[config.mk]
export PLATFORM = asap7
export DESIGN_NAME = porti_capture
export DESIGN_NICKNAME = d
export VERILOG_FILES = /design/src/rtl/porti_pkg.sv /design/src/rtl/porti_debounce.sv /design/src/rtl/porti_capture.sv
export SDC_FILE = /design/constraint.sdc
export NUM_CORES = 1
export LEC_CHECK = 0
export BUFFER_PORTS_ARGS = -buffer_cell BUFx4_ASAP7_75t_R
export CAP_MARGIN = 30
export CORE_ASPECT_RATIO = 1.25
export CORE_UTILIZATION = 40
export CORNER = TC
export DETAILED_ROUTE_END_ITERATION = 10
export PLACE_DENSITY_LB_ADDON = 0.2
export SETUP_SLACK_MARGIN = 50.0
export SYNTH_ARGS = -nofsm -noshare
export SYNTH_HDL_FRONTEND = slang
export SYNTH_SLANG_ARGS = --single-unit
[constraint.sdc]
# times in ps, capacitances in fF
create_clock -name CLK -period 1280 [get_ports CLK]
set_input_delay 192 -clock CLK [delete_from_list [all_inputs] [get_ports CLK]]
set_output_delay 192 -clock CLK [all_outputs]
set_load 1 [all_outputs]
[src/rtl/porti_pkg.sv]
// Shared constants for the porti_capture input-port peripheral: register
// addresses on the peripheral bus and the debounce counter width.
package porti_pkg;

  localparam logic [1:0] PCAP_LEVEL = 2'd0;
  localparam logic [1:0] PCAP_RISE  = 2'd1;
  localparam logic [1:0] PCAP_FALL  = 2'd2;
  localparam logic [1:0] PCAP_MASK  = 2'd3;

  localparam int PCAP_CNTW = 8;

endpackage

[src/rtl/porti_debounce.sv]
// One input line: two-flop synchronizer, debounce counter, stable value and
// single-cycle edge pulses that coincide with the stable value changing.
module porti_debounce
  import porti_pkg::*;
#(
  parameter int DEBOUNCE = 4
) (
  input  logic clk,
  input  logic rst,
  input  logic din,
  output logic stable,
  output logic rise,
  output logic fall
);

  localparam logic [PCAP_CNTW-1:0] CNT_LAST = PCAP_CNTW'(DEBOUNCE - 1);

  logic                 s1_q, s2_q;
  logic                 stable_q, stable_d;
  logic [PCAP_CNTW-1:0] cnt_q, cnt_d;

  // NOTE: every output of this block gets a default first so no path leaves
  // a signal unassigned, which would otherwise infer a latch.
  always_comb begin
    stable_d = stable_q;
    cnt_d    = cnt_q;
    rise     = 1'b0;
    fall     = 1'b0;
    if (s2_q == stable_q) begin
      cnt_d = '0;
    end else if (cnt_q == CNT_LAST) begin
      stable_d = s2_q;
      cnt_d    = '0;
      rise     = s2_q;
      fall     = ~s2_q;
    end else begin
      cnt_d = cnt_q + PCAP_CNTW'(1);
    end
  end

  // NOTE: state registers use non-blocking assignments so every flop samples
  // pre-edge values; blocking here would collapse the synchronizer stages.
  always_ff @(posedge clk or posedge rst) begin
    if (rst) begin
      s1_q     <= 1'b0;
      s2_q     <= 1'b0;
      stable_q <= 1'b0;
      cnt_q    <= '0;
    end else begin
      s1_q     <= din;
      s2_q     <= s1_q;
      stable_q <= stable_d;
      cnt_q    <= cnt_d;
    end
  end

  assign stable = stable_q;

endmodule

[src/rtl/porti_capture.sv]
// Memory-mapped input port: per-bit debounce, sticky write-1-to-clear edge
// flags, interrupt mask and a registered level interrupt request.
module porti_capture
  import porti_pkg::*;
#(
  parameter int WIDTH    = 32,
  parameter int DEBOUNCE = 4
) (
  input  logic             CLK,
  input  logic             RESET,
  input  logic [WIDTH-1:0] PORTI,
  input  logic             cs,
  input  logic             wen,
  input  logic [1:0]       addr,
  input  logic [WIDTH-1:0] din,
  output logic [WIDTH-1:0] dout,
  output logic             irq
);

  logic [WIDTH-1:0] level, rise_set, fall_set;
  logic [WIDTH-1:0] rise_q, rise_d, fall_q, fall_d, mask_q, mask_d;
  logic [WIDTH-1:0] rise_clr, fall_clr;
  logic             irq_q, irq_d;
  logic             wr;

  for (genvar i = 0; i < WIDTH; i++) begin : g_bit
    porti_debounce #(
      .DEBOUNCE(DEBOUNCE)
    ) u_deb (
      .clk   (CLK),
      .rst   (RESET),
      .din   (PORTI[i]),
      .stable(level[i]),
      .rise  (rise_set[i]),
      .fall  (fall_set[i])
    );
  end

  assign wr = cs & wen;

  always_comb begin
    rise_clr = '0;
    fall_clr = '0;
    mask_d   = mask_q;
    if (wr) begin
      case (addr)
        PCAP_RISE: rise_clr = din;
        PCAP_FALL: fall_clr = din;
        PCAP_MASK: mask_d   = din;
        default:   ;
      endcase
    end
    // A new edge in the same cycle as its clear keeps the flag set.
    rise_d = (rise_q & ~rise_clr) | rise_set;
    fall_d = (fall_q & ~fall_clr) | fall_set;
    irq_d  = |((rise_q | fall_q) & mask_q);
  end

  always_ff @(posedge CLK or posedge RESET) begin
    if (RESET) begin
      rise_q <= '0;
      fall_q <= '0;
      mask_q <= '0;
      irq_q  <= 1'b0;
    end else begin
      rise_q <= rise_d;
      fall_q <= fall_d;
      mask_q <= mask_d;
      irq_q  <= irq_d;
    end
  end

  always_comb begin
    dout = '0;
    case (addr)
      PCAP_LEVEL: dout = level;
      PCAP_RISE:  dout = rise_q;
      PCAP_FALL:  dout = fall_q;
      PCAP_MASK:  dout = mask_q;
      default:    dout = '0;
    endcase
  end

  assign irq = irq_q;

endmodule

[asap7_excerpts/config.mk]
# Excerpt of asap7/config.mk
# A value set with ?= is a default, which the design's own settings replace.
export DONT_USE_CELLS          = *x1p*_ASAP7* *xp*_ASAP7*
export DONT_USE_CELLS          += SDF* ICG*
export MIN_ROUTING_LAYER       ?= M2
export MIN_CLK_ROUTING_LAYER   ?= M4
export MAX_ROUTING_LAYER       ?= M7
[asap7_excerpts/tech.lef]
# Excerpt of asap7/lef/asap7_tech_1x_201209.lef
LAYER M1
  TYPE ROUTING ;
  DIRECTION VERTICAL ;
  PITCH 0.036 ;
  WIDTH 0.018 ;
END M1
LAYER M2
  TYPE ROUTING ;
  DIRECTION HORIZONTAL ;
  WIDTH 0.018 ;
  PITCH 0.045 0.036 ;
END M2
LAYER M3
  TYPE ROUTING ;
  DIRECTION VERTICAL ;
  PITCH 0.036 ;
  WIDTH 0.018 ;
END M3
LAYER M4
  TYPE ROUTING ;
  DIRECTION HORIZONTAL ;
  PITCH 0.048 ;
  WIDTH 0.024 ;
END M4
LAYER M5
  TYPE ROUTING ;
  DIRECTION VERTICAL ;
  PITCH 0.048 ;
  WIDTH 0.024 ;
END M5
LAYER M6
  TYPE ROUTING ;
  DIRECTION HORIZONTAL ;
  PITCH 0.064 ;
  WIDTH 0.032 ;
END M6
LAYER M7
  TYPE ROUTING ;
  DIRECTION VERTICAL ;
  PITCH 0.064 ;
  WIDTH 0.032 ;
  TYPE ROUTING ;
  DIRECTION VERTICAL ;
END M7
# Excerpt of asap7/lef/asap7sc7p5t_28_R_1x_220121a.lef
SITE asap7sc7p5t
  CLASS CORE ;
  SIZE 0.054 BY 0.270 ;
END asap7sc7p5t
[asap7_excerpts/setRC.tcl]
# Excerpt of asap7/setRC.tcl
# kohm/um and fF/um, for estimates until the routed wires are extracted.
set_layer_rc -layer M2 -resistance 4.62311E-02 -capacitance 1.84542E-01
set_layer_rc -layer M3 -resistance 3.63251E-02 -capacitance 1.53955E-01
set_layer_rc -layer M4 -resistance 2.03083E-02 -capacitance 1.89434E-01
set_layer_rc -layer M5 -resistance 1.93005E-02 -capacitance 1.71593E-01
set_layer_rc -layer M6 -resistance 1.18619E-02 -capacitance 1.76146E-01
set_layer_rc -layer M7 -resistance 1.25311E-02 -capacitance 1.47030E-01
set_wire_rc -signal -resistance 3.23151E-02 -capacitance 1.73323E-01
set_wire_rc -clock -resistance 5.13971E-02 -capacitance 1.44549E-01
[asap7_excerpts/cells.lib]
/* An excerpt, not the whole library; the values are those that the flow read. It holds, for a
   selection of cell families, the type with the most instances after synthesis (run 1). It also
   covers part of the worst setup path after layout (run 1). Delay tables are given for some arcs of
   that path. Units and nominal conditions, the same in each file, are given once. Everything else
   is left out. */
/* asap7/lib/NLDM/asap7sc7p5t_INVBUF_RVT_TT_nldm_220122.lib.gz */
library (asap7sc7p5t_INVBUF_RVT_TT_nldm_211120) {
  delay_model : table_lookup;
  capacitive_load_unit (1,ff);
  leakage_power_unit : "1pW";
  time_unit : "1ps";
  voltage_unit : "1V";
  nom_temperature : 25;
  nom_voltage : 0.7;
  operating_conditions (PVT_0P7V_25C) {
    process : 1;
    temperature : 25;
    voltage : 0.7;
  }
  lu_table_template (delay_template_7x7_x1) {
    variable_1 : input_net_transition;
    variable_2 : total_output_net_capacitance;
  }
  cell (BUFx6f_ASAP7_75t_R) {
    area : 0.1458;
    pin (Y) {
      direction : output;
      function : "A";
      timing () {
        related_pin : "A";
        timing_sense : positive_unate;
        timing_type : combinational;
        cell_rise (delay_template_7x7_x1) {
          index_1 ("5, 10, 20, 40, 80, 160, 320");
          index_2 ("2.88, 5.76, 11.52, 23.04, 46.08, 92.16, 184.32");
          values ( \
            "14.6889, 17.1104, 21.3629, 29.3102, 44.8283, 75.684, 137.297", \
            "16.4199, 18.8364, 23.095, 31.0416, 46.5694, 77.4367, 139.047", \
            "19.7255, 22.1322, 26.3731, 34.3126, 49.7557, 80.5637, 142.182", \
            "24.7103, 27.1907, 31.4782, 39.4574, 54.9336, 85.8037, 147.427", \
            "31.5073, 34.1041, 38.4662, 46.4557, 61.9693, 92.7839, 154.335", \
            "40.4254, 43.3018, 47.886, 55.9021, 71.342, 102.21, 164.215", \
            "51.7087, 55.0676, 60.1395, 68.4044, 83.7605, 114.497, 176.085" \
          );
        }
      }
    }
    pin (A) {
      direction : input;
      capacitance : 1.20287;
    }
  }
  cell (INVx1_ASAP7_75t_R) {
    area : 0.04374;
    leakage_power () {
      value : 51.1588;
    }
    pin (Y) {
      direction : output;
      function : "!A";
    }
    pin (A) {
      direction : input;
      capacitance : 0.619928;
    }
  }
}
/* asap7/lib/NLDM/asap7sc7p5t_SEQ_RVT_TT_nldm_220123.lib */
library (asap7sc7p5t_SEQ_RVT_TT_nldm_220123) {
  cell (DFFASRHQNx1_ASAP7_75t_R) {
    area : 0.37908;
    leakage_power () {
      value : 288.555;
    }
    pin (QN) {
      direction : output;
      function : "IQN";
    }
    pin (CLK) {
      direction : input;
      capacitance : 0.462899;
    }
    pin (D) {
      direction : input;
      capacitance : 0.561679;
    }
    pin (RESETN) {
      direction : input;
      capacitance : 0.73979;
    }
    pin (SETN) {
      direction : input;
      capacitance : 1.07945;
    }
    ff (IQN,IQNN) {
      clear : "!SETN";
      clocked_on : "CLK";
      next_state : "!D";
      preset : "!RESETN";
    }
  }
}
/* asap7/lib/NLDM/asap7sc7p5t_SIMPLE_RVT_TT_nldm_211120.lib.gz */
library (asap7sc7p5t_SIMPLE_RVT_TT_nldm_211120) {
  lu_table_template (delay_template_7x7_x1) {
    variable_1 : input_net_transition;
    variable_2 : total_output_net_capacitance;
  }
  cell (NAND2x1_ASAP7_75t_R) {
    area : 0.08748;
    leakage_power () {
      value : 91.2355;
    }
    pin (Y) {
      direction : output;
      function : "(!A) + (!B)";
      timing () {
        related_pin : "B";
        timing_sense : negative_unate;
        timing_type : combinational;
        cell_fall (delay_template_7x7_x1) {
          index_1 ("5, 10, 20, 40, 80, 160, 320");
          index_2 ("0.72, 1.44, 2.88, 5.76, 11.52, 23.04, 46.08");
          values ( \
            "6.5223, 8.65977, 12.8212, 21.0656, 37.5115, 70.413, 136.198", \
            "8.14373, 10.2745, 14.4145, 22.6994, 39.1016, 72.107, 137.834", \
            "10.2158, 13.1088, 17.7457, 25.9856, 42.3784, 75.3163, 141.036", \
            "12.9037, 16.8992, 23.1671, 32.7547, 49.335, 82.1571, 147.899", \
            "15.9811, 21.3879, 30.0204, 43.0511, 62.8081, 95.4389, 161.352", \
            "19.2702, 26.6206, 38.4652, 56.308, 82.4591, 122.475, 188.335", \
            "21.6028, 31.7518, 47.6553, 72.2157, 108.6, 161.703, 241.635" \
          );
        }
      }
    }
    pin (A) {
      direction : input;
      capacitance : 0.990183;
    }
    pin (B) {
      direction : input;
      capacitance : 0.990331;
    }
  }
}
### Word-level counts from Yosys, hierarchy flattened

Cells that the tools add are included.

* register bits after elaboration: 449
* bits of input ports: 70
* output and inout bits: 33
* logic and storage cells: 536

* add/subtract/negate cells: 32
* equality and inequality tests: 67
* muxes and demuxes: 197
* bitwise operators: 73
* reductions and logical operators: 35

Operators with widths (count)
* 8-bit two-way mux: 64
* 8-bit by 1-bit adder with 8-bit output, second input constant: 32
* 8-bit by 2-bit equality test with 1-bit output, second input constant: 32
* 1-bit two-way mux: 128
* 32-bit two-way mux: 4
* 32-bit one-hot mux with 4 select lines: 1
* 32-bit AND: 3
* 32-bit OR: 3
* 2-bit AND reduction: 33
* 1-bit NOT: 64
* 32-bit NOT: 2
* 1-bit equality test: 32
* 32-bit OR reduction: 1
* 2-bit equality test, second input constant: 2
* 2-bit by 1-bit equality test with 1-bit output, second input constant: 1
* 2-bit logical NOT: 1
* 1-bit AND: 1

### Longest topological paths before layout

Gate-level depths: netlist (run 1).

* word-level depth: 6
* depth in mapped cells: 6
* mapped depth without buffers: 4

### By module

From an unflattened synthesis (run 1), not the netlist that was laid out.

* cells, all modules: 2039
* area total of the unflattened synthesis: 325.673 µm²

Modules (own cells, without submodules)
* porti_debounce: instances 32, cells an instance 47, area an instance 7.684 µm², seq. area each 4.170 µm²
* porti_capture: instances 1, cells an instance 535, area an instance 79.796 µm², seq. area each 36.771 µm²

### Least setup slack after synthesis (run 1)

Ideal clock, no wire load.

* kind: input-to-output
* start: in addr[1]
* end: out dout[17]
* arrival time: 324.6 ps
* data required time: 1088.0 ps
* slack: 763.4 ps
* stages: 5
* buffers on the path: 2
* path through: BUFx2 BUFx3 NAND2x1 OA211x2 AO21x1

* cells in the longest elaborated chain, start to end: 2
* elaborated cells between the ends (all ways): 5
* those cells by class: eq/ne: 3; mux: 1; reduce/logical: 1

RTL lines
* start: declaration: line porti_capture.sv:14 `input logic [1:0] addr,`
* 2-bit equality test, or another cell as far along: line porti_capture.sv:75 `case (addr)`
* 32-bit one-hot mux with 4 select lines *: line porti_capture.sv:75
* end: declaration: line porti_capture.sv:16 `output logic [WIDTH-1:0] dout,`

Every way passes the cells marked *; elsewhere a longest branch is shown, timed or not.

### Worst setup path after layout (run 1)

* start: in addr[1]
* end: out dout[28]

The elaborated chain is that of the path after synthesis.

### Use of the excerpt's cells after synthesis (run 1)

Cells by type
* DFFASRHQNx1: count 449, area 170.207 µm²
* NAND2x1: count 318, area 27.819 µm²
* INVx1: count 195, area 8.529 µm²
* types not in the excerpt (23): count 946, area 97.482 µm²
* all cells: count 1908, area 304.037 µm²

### Slew, load and delay along the final worst setup path (run 1)

Extracted parasitics: loads include the wires, and delays are computed at the effective capacitance, not at the whole load.

* kind: input-to-output
* input arrival: 192.0 ps

Arc by arc
* BUFx4: pins A->Y, transitions rise->rise, wire delay to the input 0.1 ps, input transition 0.4 ps, fanout 69, load 65.27 fF, cell delay 57.4 ps, arrival at the output 249.6 ps
* BUFx6f: pins A->Y, transitions rise->rise, wire delay to the input 40.1 ps, input transition 207.5 ps, fanout 63, load 58.27 fF, cell delay 72.9 ps, arrival at the output 362.6 ps
* NAND2x1: pins B->Y, transitions rise->fall, wire delay to the input 18.0 ps, input transition 115.9 ps, fanout 1, load 0.49 fF, cell delay 15.4 ps, arrival at the output 396.0 ps
* OA211x2: pins B->Y, transitions fall->fall, wire delay to the input 0.0 ps, input transition 22.4 ps, fanout 1, load 0.71 fF, cell delay 39.0 ps, arrival at the output 435.0 ps
* AO21x1: pins B->Y, transitions fall->fall, wire delay to the input 0.1 ps, input transition 14.2 ps, fanout 1, load 1.18 fF, cell delay 25.0 ps, arrival at the output 460.1 ps
* BUFx4: pins A->Y, transitions fall->fall, wire delay to the input 0.2 ps, input transition 16.0 ps, fanout 1, load 1.26 fF, cell delay 28.0 ps, arrival at the output 488.3 ps

* arrival time: 488.4 ps
* data required time: 1088.0 ps
* slack: 599.6 ps

==> results of run 1 <==
## sequential cells by signal, summed over array words and instances (netlist names)
signal              flops
mask_q                 32
rise_q                 32
g_bit.u_deb.stable     32
g_bit.u_deb.s2_q       32
irq                     1
g_bit.u_deb.cnt_q     256
g_bit.u_deb.s1_q       32
fall_q                 32
## per-layer routing
layer | GRT usage | up-vias | wire length [µm]
M7 | 0 | - | 0
M6 | 0 | 0 | 0
M5 | 0.0137 | 0 | 126
M4 | 0.0124 | 96 | 354
M3 | 0.171 | 721 | 3040
M2 | 0.181 | 11200 | 2180
M1 | - | 7117 | -
## cell usage after synthesis
cell type / count / share of area
NOR2x1: 32 / 0.0092
AND2x4: 1 / 0.00048
OAI21x1: 33 / 0.013
TIEHIx1: 1 / 0.00014
OA211x2: 32 / 0.012
AND5x1: 2 / 0.00077
AND3x1: 128 / 0.037
XOR2x2: 97 / 0.051
AND4x1: 104 / 0.035
INVx1: 195 / 0.028
OR5x1: 31 / 0.012
BUFx4f: 6 / 0.0023
OA21x2: 96 / 0.032
NAND2x2: 1 / 0.00048
OR4x1: 2 / 0.00067
BUFx3: 6 / 0.0017
AO32x1: 64 / 0.025
OR2x2: 62 / 0.018
NAND3x1: 1 / 0.00053
AO21x1: 64 / 0.018
BUFx2: 21 / 0.0050
DFFASRHQNx1: 449 / 0.56
OR3x1: 64 / 0.018
INVx2: 1 / 0.00019
AND2x2: 97 / 0.028
NAND2x1: 318 / 0.091
## path summary, 6_finish.rpt
path	end	depth (start not counted)	start	slack [ps]
max	dout[28]	6	addr[1]	600
min	g_bit[13].u_deb.s2_q$_DFF_PP0_	1	g_bit[13].u_deb.s1_q$_DFF_PP0_	41
max reg2reg	g_bit[30].u_deb.cnt_q[7]$_DFF_PP0_	4	g_bit[30].u_deb.cnt_q[0]$_DFF_PP0_	1010
min reg2reg	g_bit[13].u_deb.s2_q$_DFF_PP0_	1	g_bit[13].u_deb.s1_q$_DFF_PP0_	41
max in group asynchronous	g_bit[18].u_deb.stable$_DFFE_PP0P_	3	RESET	904
min in group asynchronous	g_bit[29].u_deb.cnt_q[0]$_DFF_PP0_	2	RESET	107
## power by group
part / switching [W] / internal (W)
sequential: 0.000104 / 0.000437
clock: 0.000145 / 0.000150
combinational: 0.000169 / 0.000207
## cells by family after synthesis
logic type                share of synthesized area
AOI/OAI and AO/OA                             0.100
xor gates and xnor gates                     0.0512
buffers and inverters                        0.0373
DFF                                           0.560
other                                      0.000144
and+or+nand+nor                               0.251
## through the flow
stage          power [W]  utilization  setup WS, ps  area, µm²
4_1_cts          0.00122        0.464           608        349
5_1_grt          0.00126        0.465           592        349
6_report         0.00121        0.465           600        349
2_1_floorplan   0.000852            -           469        324
3_5_place_dp    0.000927        0.451           610        339
3_3_place_gp    0.000921        0.451           611        339
## cell type report
| type | count | area share |
|---|---|---|
| Inverter | 196 | 0.0249 |
| Clock inverter | 9 | 0.00296 |
| Tap cell | 226 | 0.0189 |
| Clock buffer | 35 | 0.0258 |
| Tie cell | 449 | 0.0562 |
| Multi-Input combinational cell | 1229 | 0.351 |
| Sequential cell | 449 | 0.487 |
| Timing Repair Buffer | 110 | 0.0335 |
## critical path, stage by stage
cell and delay, ps:
BUFx4 57, BUFx6f 73, NAND2x1 15, OA211x2 39, AO21x1 25, BUFx4 28
==> impl_metrics.ini, run 1 <==
[clock_tree]
clkTransAtPathRegs_ps = 18
h-tree-depth = 1
clkSinkCount = 449
tritoncts = done
cts_resized = 0
cts_root_buffer = BUFx8
cts_buffer_depth = 3
cts_made_buffers = 25
clk_latency_ps = 98
postCtsHoldBufs = 0
postCtsSetupBuffers = 0

[worst_setup_path]
arrival_ps = 488
crit_type = input port to output pin
critical_path_required_ps = 1088
crit_fanout = 69
cp-end-kind = output pin
startpoint_type = input port

[layout]
drive_gt1_frac = 0.219
syn2layout_area_growth_pct = 14.9
regArea_um2 = 170
n_antenna_cell = 0
num-fill-cells = 3733
layoutNonFillerInstCount = 2703
multi_input_area_um2 = 122
final_cell_mix = DFFASRHQNx1, TIEHIx1, NAND2x1
final_nets = 2530

[sta]
setup_viol = 0
hold_viol_final = 0
rsz0062_at_grt = no
relSlewSlack = 0.0585
fin_crit_sh = 0.532
setup_tns_ps = 0
tightest_slew_ps = 301
hold_slack_ps = 40.6
clock_skew_ps = 10.8
clock.fmax_ghz = 1.47
min_period_ps = 680
drv_slew = 0

[floorplan]
coreArea_um2 = 751
die_x_um = 26.7
initial_utilization = 0.405
floorplan.die_area_um2 = 875
die-height_um = 32.8
rows = 113
boundaryPins = 103

[power_and_ir_drop]
ir_drop_v = 0.00125
p_per_area_nw_per_um2 = 3470
power.leakage_nw = 225

[worst_hold_path]
worstHoldPathType = register to register

[drt]
wire_per_inst_um = 2.11
drt_iter0_markers = 474
routed_wl_mm = 5.70
vias = 19100
avgViaCountPerCell = 7.08
drtPass1Iterations = 6
ant_nets = 0
drc = 0

[logic_synthesis]
syn-cell-area_um2 = 304
synthCells = 1908
syn_area_per_cell_um2 = 0.159
ys_seq_area_frac = 0.560
yosysUniqueCellTypes = 26
synth_seq_cells = 449
yosys_warnings = 1

[place]
place.gp.congestion = 0.550
dp_hpwl_mm = 3.89
placed_cells = 2658
portBuffers = 102

[outcome]
status = complete, no violations

[global_routing]
grt_pass1_wl_mm = 9.12
grt_max_degree = 129
grt_pass1_vias = 17900
grtUsageTotal = 0.0778
grt_overflow = 0

[flow_run]
drv_cap = 0
Power figures use the tool's default switching activity.
==> run 2: changes to the inputs <==
- clock period: 1280 -> 550 ps (I/O delays scaled with it)
==> run 2 against run 1 <==
Compared with the run above:
- cell count increased by 1.5%
- via count grew 1.6%
- critical path type unchanged
- combinational power grew 130%
- setup slack worse by 450 ps
- sequential power is 130% higher
- flip-flop and latch count unchanged
- global-route usage hardly changed
- critical path depth unchanged
- sequential share of layout area decreased by 0.38 points
- clock skew is 0.19 ps higher
- total power grew 130%
- clock power increased by 130%
- the flow now finishes with violations (max-slew violations)
==> impl_metrics.ini, run 2 (same netlist as run 1, synthesis figures left out) <==
[outcome]
status = finished with violations
violations = max-slew violations

[clock_tree]
cts_made_buffers = 25
postCtsSetupBuffers = 0
clk_latency_ps = 98
postCtsHoldBufs = 32
cts_resized = 0
h-tree-depth = 1
cts_buffer_depth = 3
cts_root_buffer = BUFx8
tritoncts = done
clkSinkCount = 449
clkTransAtPathRegs_ps = 17

[worst_hold_path]
worstHoldPathType = input port to asynchronous set/reset pin

[power_and_ir_drop]
p_per_area_nw_per_um2 = 8040
power.total_w = 0.00283
ir_drop_v = 0.00298
power.leakage_nw = 228

[drt]
wire_per_inst_um = 2.09
vias = 19500
drtPass1Iterations = 4
avgViaCountPerCell = 7.09
drc = 0
routed_wl_mm = 5.74
drt_iter0_markers = 495
ant_nets = 0

[worst_setup_path]
crit_type = input port to output pin
critical_path_required_ps = 468
crit_fanout = 47
rr_startpoint = g_bit[30].u_deb.cnt_q[0]$_DFF_PP0_
cp-end-kind = output pin
arrival_ps = 319
startpoint_type = input port
critPathLaunch = addr[1]

[layout]
multi_input_area_um2 = 122
layoutNonFillerInstCount = 2743
largest_register_ffs = 256
final_nets = 2571
regMostFlops = g_bit.u_deb.cnt_q
regArea_um2 = 170
syn2layout_area_growth_pct = 15.8
drive_gt1_frac = 0.231
num-fill-cells = 3658
n_antenna_cell = 0
final_cell_mix = DFFASRHQNx1, TIEHIx1, NAND2x1
finalInstanceArea_um2 = 352

[place]
dpl_cell_area_um2 = 340
placed_cells = 2668
place.gp.congestion = 0.562
dp_hpwl_mm = 4.00
portBuffers = 102

[global_routing]
grt_pass1_vias = 18000
grt_max_degree = 117
grtUsageTotal = 0.0780
grt_pass1_wl_mm = 9.10
grt_overflow = 0

[sta]
clock_skew_ps = 10.9
rsz0062_at_grt = no
tightest_slew_ps = 328
relSlewSlack = -0.0264
hold_viol_final = 0
min_period_ps = 401
setup_viol = 0
clock.fmax_ghz = 2.49
fin_crit_sh = 0.730
drv_slew = 16
hold_slack_ps = 3.30
setup_tns_ps = 0

[floorplan]
boundaryPins = 103
die-height_um = 32.8
coreArea_um2 = 751
rows = 113
floorplan.die_area_um2 = 875
initial_utilization = 0.405
die_x_um = 26.7

[flow_run]
drv_cap = 0
-- run 2: cell count changes in the layout (fill, tap and decap cells not counted), sizes merged --
cell / previous run / this run
BUF: 145 / 189
CKINVDC: 1 / 0
INV: 204 / 201
-- run 2: cell type report --
class | instances | share of cell area
repair buffers | 151 | 0.0416
clock inverters | 5 | 0.00112
flip-flops and latches | 449 | 0.483
multi-input cells | 1229 | 0.348
clock buffers | 38 | 0.0268
well taps | 226 | 0.0187
tie cells | 449 | 0.0558
inverters | 196 | 0.0248
-- run 2: power by group --
part | internal [W] | leakage (nW) | total, W | switching [W]
Clock | 0.000358 | 14.9 | 0.000687 | 0.000329
Sequential | 0.00102 | 71.9 | 0.00126 | 0.000243
Combinational | 0.000486 | 141 | 0.000883 | 0.000397
Total | 0.00186 | 228 | 0.00283 | 0.000970
-- run 2: metrics by stage --
step | setup slack (ps) | util
floorplan | 59.7 | -
global placement | 152 | 0.452
detailed placement | 151 | 0.452
CTS | 151 | 0.469
global route | 140 | 0.469
finish | 149 | 0.469
-- run 2: layer usage --
metal / global-route usage / vias to the layer above / routed length (µm)
M1: - / 7198 / -
M2: 0.180 / 11400 / 2210
M3: 0.171 / 713 / 3040
M4: 0.0137 / 104 / 362
M5: 0.0145 / 0 / 124
M6: 0 / 0 / 0
M7: 0 / - / 0
-- run 2: critical path, stage by stage --
cell,delay (ps)
BUFx4,63
BUFx3,58
NAND2x1,13
OA211x2,36
AO21x1,23
BUFx4,26
-- run 2: worst paths after layout --
kind,endpoint,slack [ps],cells past startpoint
hold / removal,g_bit[29].u_deb.cnt_q[4]$_DFF_PP0_,3,2
max in group asynchronous,rise_q[1]$_DFF_PP0_,314,3
setup reg to reg,g_bit[30].u_deb.cnt_q[7]$_DFF_PP0_,287,4
hold reg to reg,g_bit[8].u_deb.s2_q$_DFF_PP0_,40,1
min in group CLK,g_bit[24].u_deb.s1_q$_DFF_PP0_,7,2
setup / recovery,dout[8],149,6
==> run 3: changes to the inputs <==
- ABC_AREA: not set -> 1
- clock period: 550 -> 354 ps (I/O delays scaled with it)
==> run 3 against run 2 <==
Compared with the run above:
- the flow now finishes without violations
- hold slack better by 1.0 ps
- design area up 17%
- clock skew up 0.23 ps
- synthesized cell count up 24%
==> impl_metrics.ini, run 3 <==
[floorplan]
die_x_um = 27.9
die-height_um = 34.4
boundaryPins = 103
rows = 119
initial_utilization = 0.404
coreArea_um2 = 829
floorplan.die_area_um2 = 958

[place]
portBuffers = 102
post-place-ws_ps = 23.4
dp_hpwl_mm = 4.60
place.gp.congestion = 0.563

[clock_tree]
h-tree-depth = 1
cts_made_buffers = 26
clkTransAtPathRegs_ps = 20
clkSinkCount = 449
cts_buffer_depth = 3
tritoncts = done
cts_root_buffer = BUFx8
clk_latency_ps = 102

[logic_synthesis]
yosys_warnings = 1
yosys-top-cells-area = DFFASRHQNx1, NOR2x1, NAND2x1, INVx1, AND3x1
synthFlopType = DFFASRHQNx1
synthArstFlopShare = 1.00
synth_seq_cells = 449
netlist_top_cells_count = INVx1, DFFASRHQNx1, NOR2x1, NAND2x1, AND3x1
synthCells = 2370
syn-cell-area_um2 = 335
synth.most_common_cell = INVx1
ys_seq_area_frac = 0.508
synth_top_area_cell = DFFASRHQNx1
syn_area_per_cell_um2 = 0.141
yosysUniqueCellTypes = 29
synth_top_area_frac = 0.508

[worst_setup_path]
startpoint_type = register
crit_type = register to output pin
cp-end-kind = output pin
worstPathCellList = INVx1 > AO22x1 > OR3x1 > BUFx4f
crit_fanout = 3
critical_path_required_ps = 301
slowest_delay_ps = 66
path_buf_inv = 2
cpMaxStageDelayCell = DFFASRHQNx1
arrival_ps = 258
cp_top_family = flip-flops

[sta]
fin_crit_sh = 0.880
clock_skew_ps = 11.2
drv_slew = 0
min_period_ps = 311
setup_viol = 0
rsz0062_at_grt = yes
hold_viol_final = 0
tightest_slew_ps = 163
setup_ws_ps = 42.6
setup_tns_ps = 0
relSlewSlack = 0.491
clock.fmax_ghz = 3.21

[drt]
drt_iter0_markers = 449
drtPass1Iterations = 4
drc = 0
routed_wl_mm = 6.59
wire_per_inst_um = 1.85
avgViaCountPerCell = 6.36
ant_nets = 0
vias = 22700

[global_routing]
grt_max_degree = 71
grt_overflow = 0
grt.busiest_layer = M2
m2_usage = 0.187
grt_util_m3 = 0.187
grt_pass1_vias = 21700
grtUsageTotal = 0.0829
gr-usage-m4 = 0.0130
grt_pass1_wl_mm = 10.6

[power_and_ir_drop]
p_per_area_nw_per_um2 = 12000
power.leakage_nw = 274
ir_drop_v = 0.00562

[worst_hold_path]
worstHoldPathType = input port to register

[outcome]
status = complete, no violations

[flow_run]
drv_cap = 0

[layout]
drive_gt1_frac = 0.213
syn2layout_area_growth_pct = 22.4
final_cell_mix = DFFASRHQNx1, TIEHIx1, INVx1
n_antenna_cell = 0
largest_register_ffs = 256
final_nets = 3318
regMostFlops = g_bit.u_deb.cnt_q
[run 3: final cells by class]
type	count	area (µm²)
Fill cell	4307	419
Sequential cell	449	170
Multi-Input combinational cell	1420	141
Timing Repair Buffer	429	37.7
Inverter	473	21.3
Tie cell	449	19.6
Clock buffer	41	10.5
Tap cell	298	8.69
Clock inverter	5	0.671
[run 3: power by group]
| part | leakage [nW] | total (W) | internal (W) | switching [W] |
|---|---|---|---|---|
| logic | 185 | 0.00187 | 0.000899 | 0.000975 |
| registers | 71.6 | 0.00188 | 0.00159 | 0.000286 |
| clock network | 16.7 | 0.00115 | 0.000624 | 0.000528 |
[run 3: metrics by stage]
step                instance area [µm²]  power, W  cells  hold WS [ps]   util
floorplan                           355   0.00317   2818          42.7      -
global placement                    373   0.00344   3208          47.0  0.450
detailed placement                  373   0.00346   3208          47.1  0.450
CTS                                 406   0.00484   3512        0.0254  0.489
global route                        410   0.00510   3564         0.620  0.495
finish                              410   0.00490   3564          4.34  0.495
[run 3: cell families after synthesis]
kind of cell,count (synthesis),synth area share
flops,449,0.508
buf+inv,501,0.0701
simple gates,954,0.268
compound gates,426,0.135
other cells,1,0.000131
xor+xnor,39,0.0187
[run 3: worst register-to-register path: cells and delay by family (launching register included)]
family / cells / stage delay, ps
compound gates: 1 / 28
buf+inv: 4 / 81
flops: 1 / 66
simple gates: 3 / 60
[run 3: path summary, 6_finish.rpt]
path                                               startpoint                            endpoint  slack (ps)  cells past startpoint
max                                       fall_q[1]$_DFF_PP0_                             dout[1]          43                      4
max reg2reg                g_bit[12].u_deb.stable$_DFFE_PP0P_  g_bit[12].u_deb.cnt_q[5]$_DFF_PP0_         107                      8
min reg2reg                    g_bit[26].u_deb.s1_q$_DFF_PP0_      g_bit[26].u_deb.s2_q$_DFF_PP0_          36                      1
min                                                   din[24]                fall_q[24]$_DFF_PP0_           4                      4
min in group asynchronous                               RESET      g_bit[20].u_deb.s1_q$_DFF_PP0_          10                      4
max in group asynchronous                               RESET  g_bit[23].u_deb.cnt_q[2]$_DFF_PP0_         179                      5
[run 3: what timing repair did]
action | CTS | global route
pin swaps | 23 | 29
hold buffers | 161 | 6
setup buffers | 96 | 46
cloned | 1 | 0
gates resized for setup | 56 | 7
hold endpoints to repair | 188 | 10
setup endpoints to repair | 32 | 32
[run 3: per-layer routing]
metal | wire length [µm] | up-vias
M2 | 2390 | 13000
M7 | 0 | -
M6 | 0 | 0
M4 | 463 | 101
M1 | - | 8746
M3 | 3580 | 837
M5 | 158 | 2
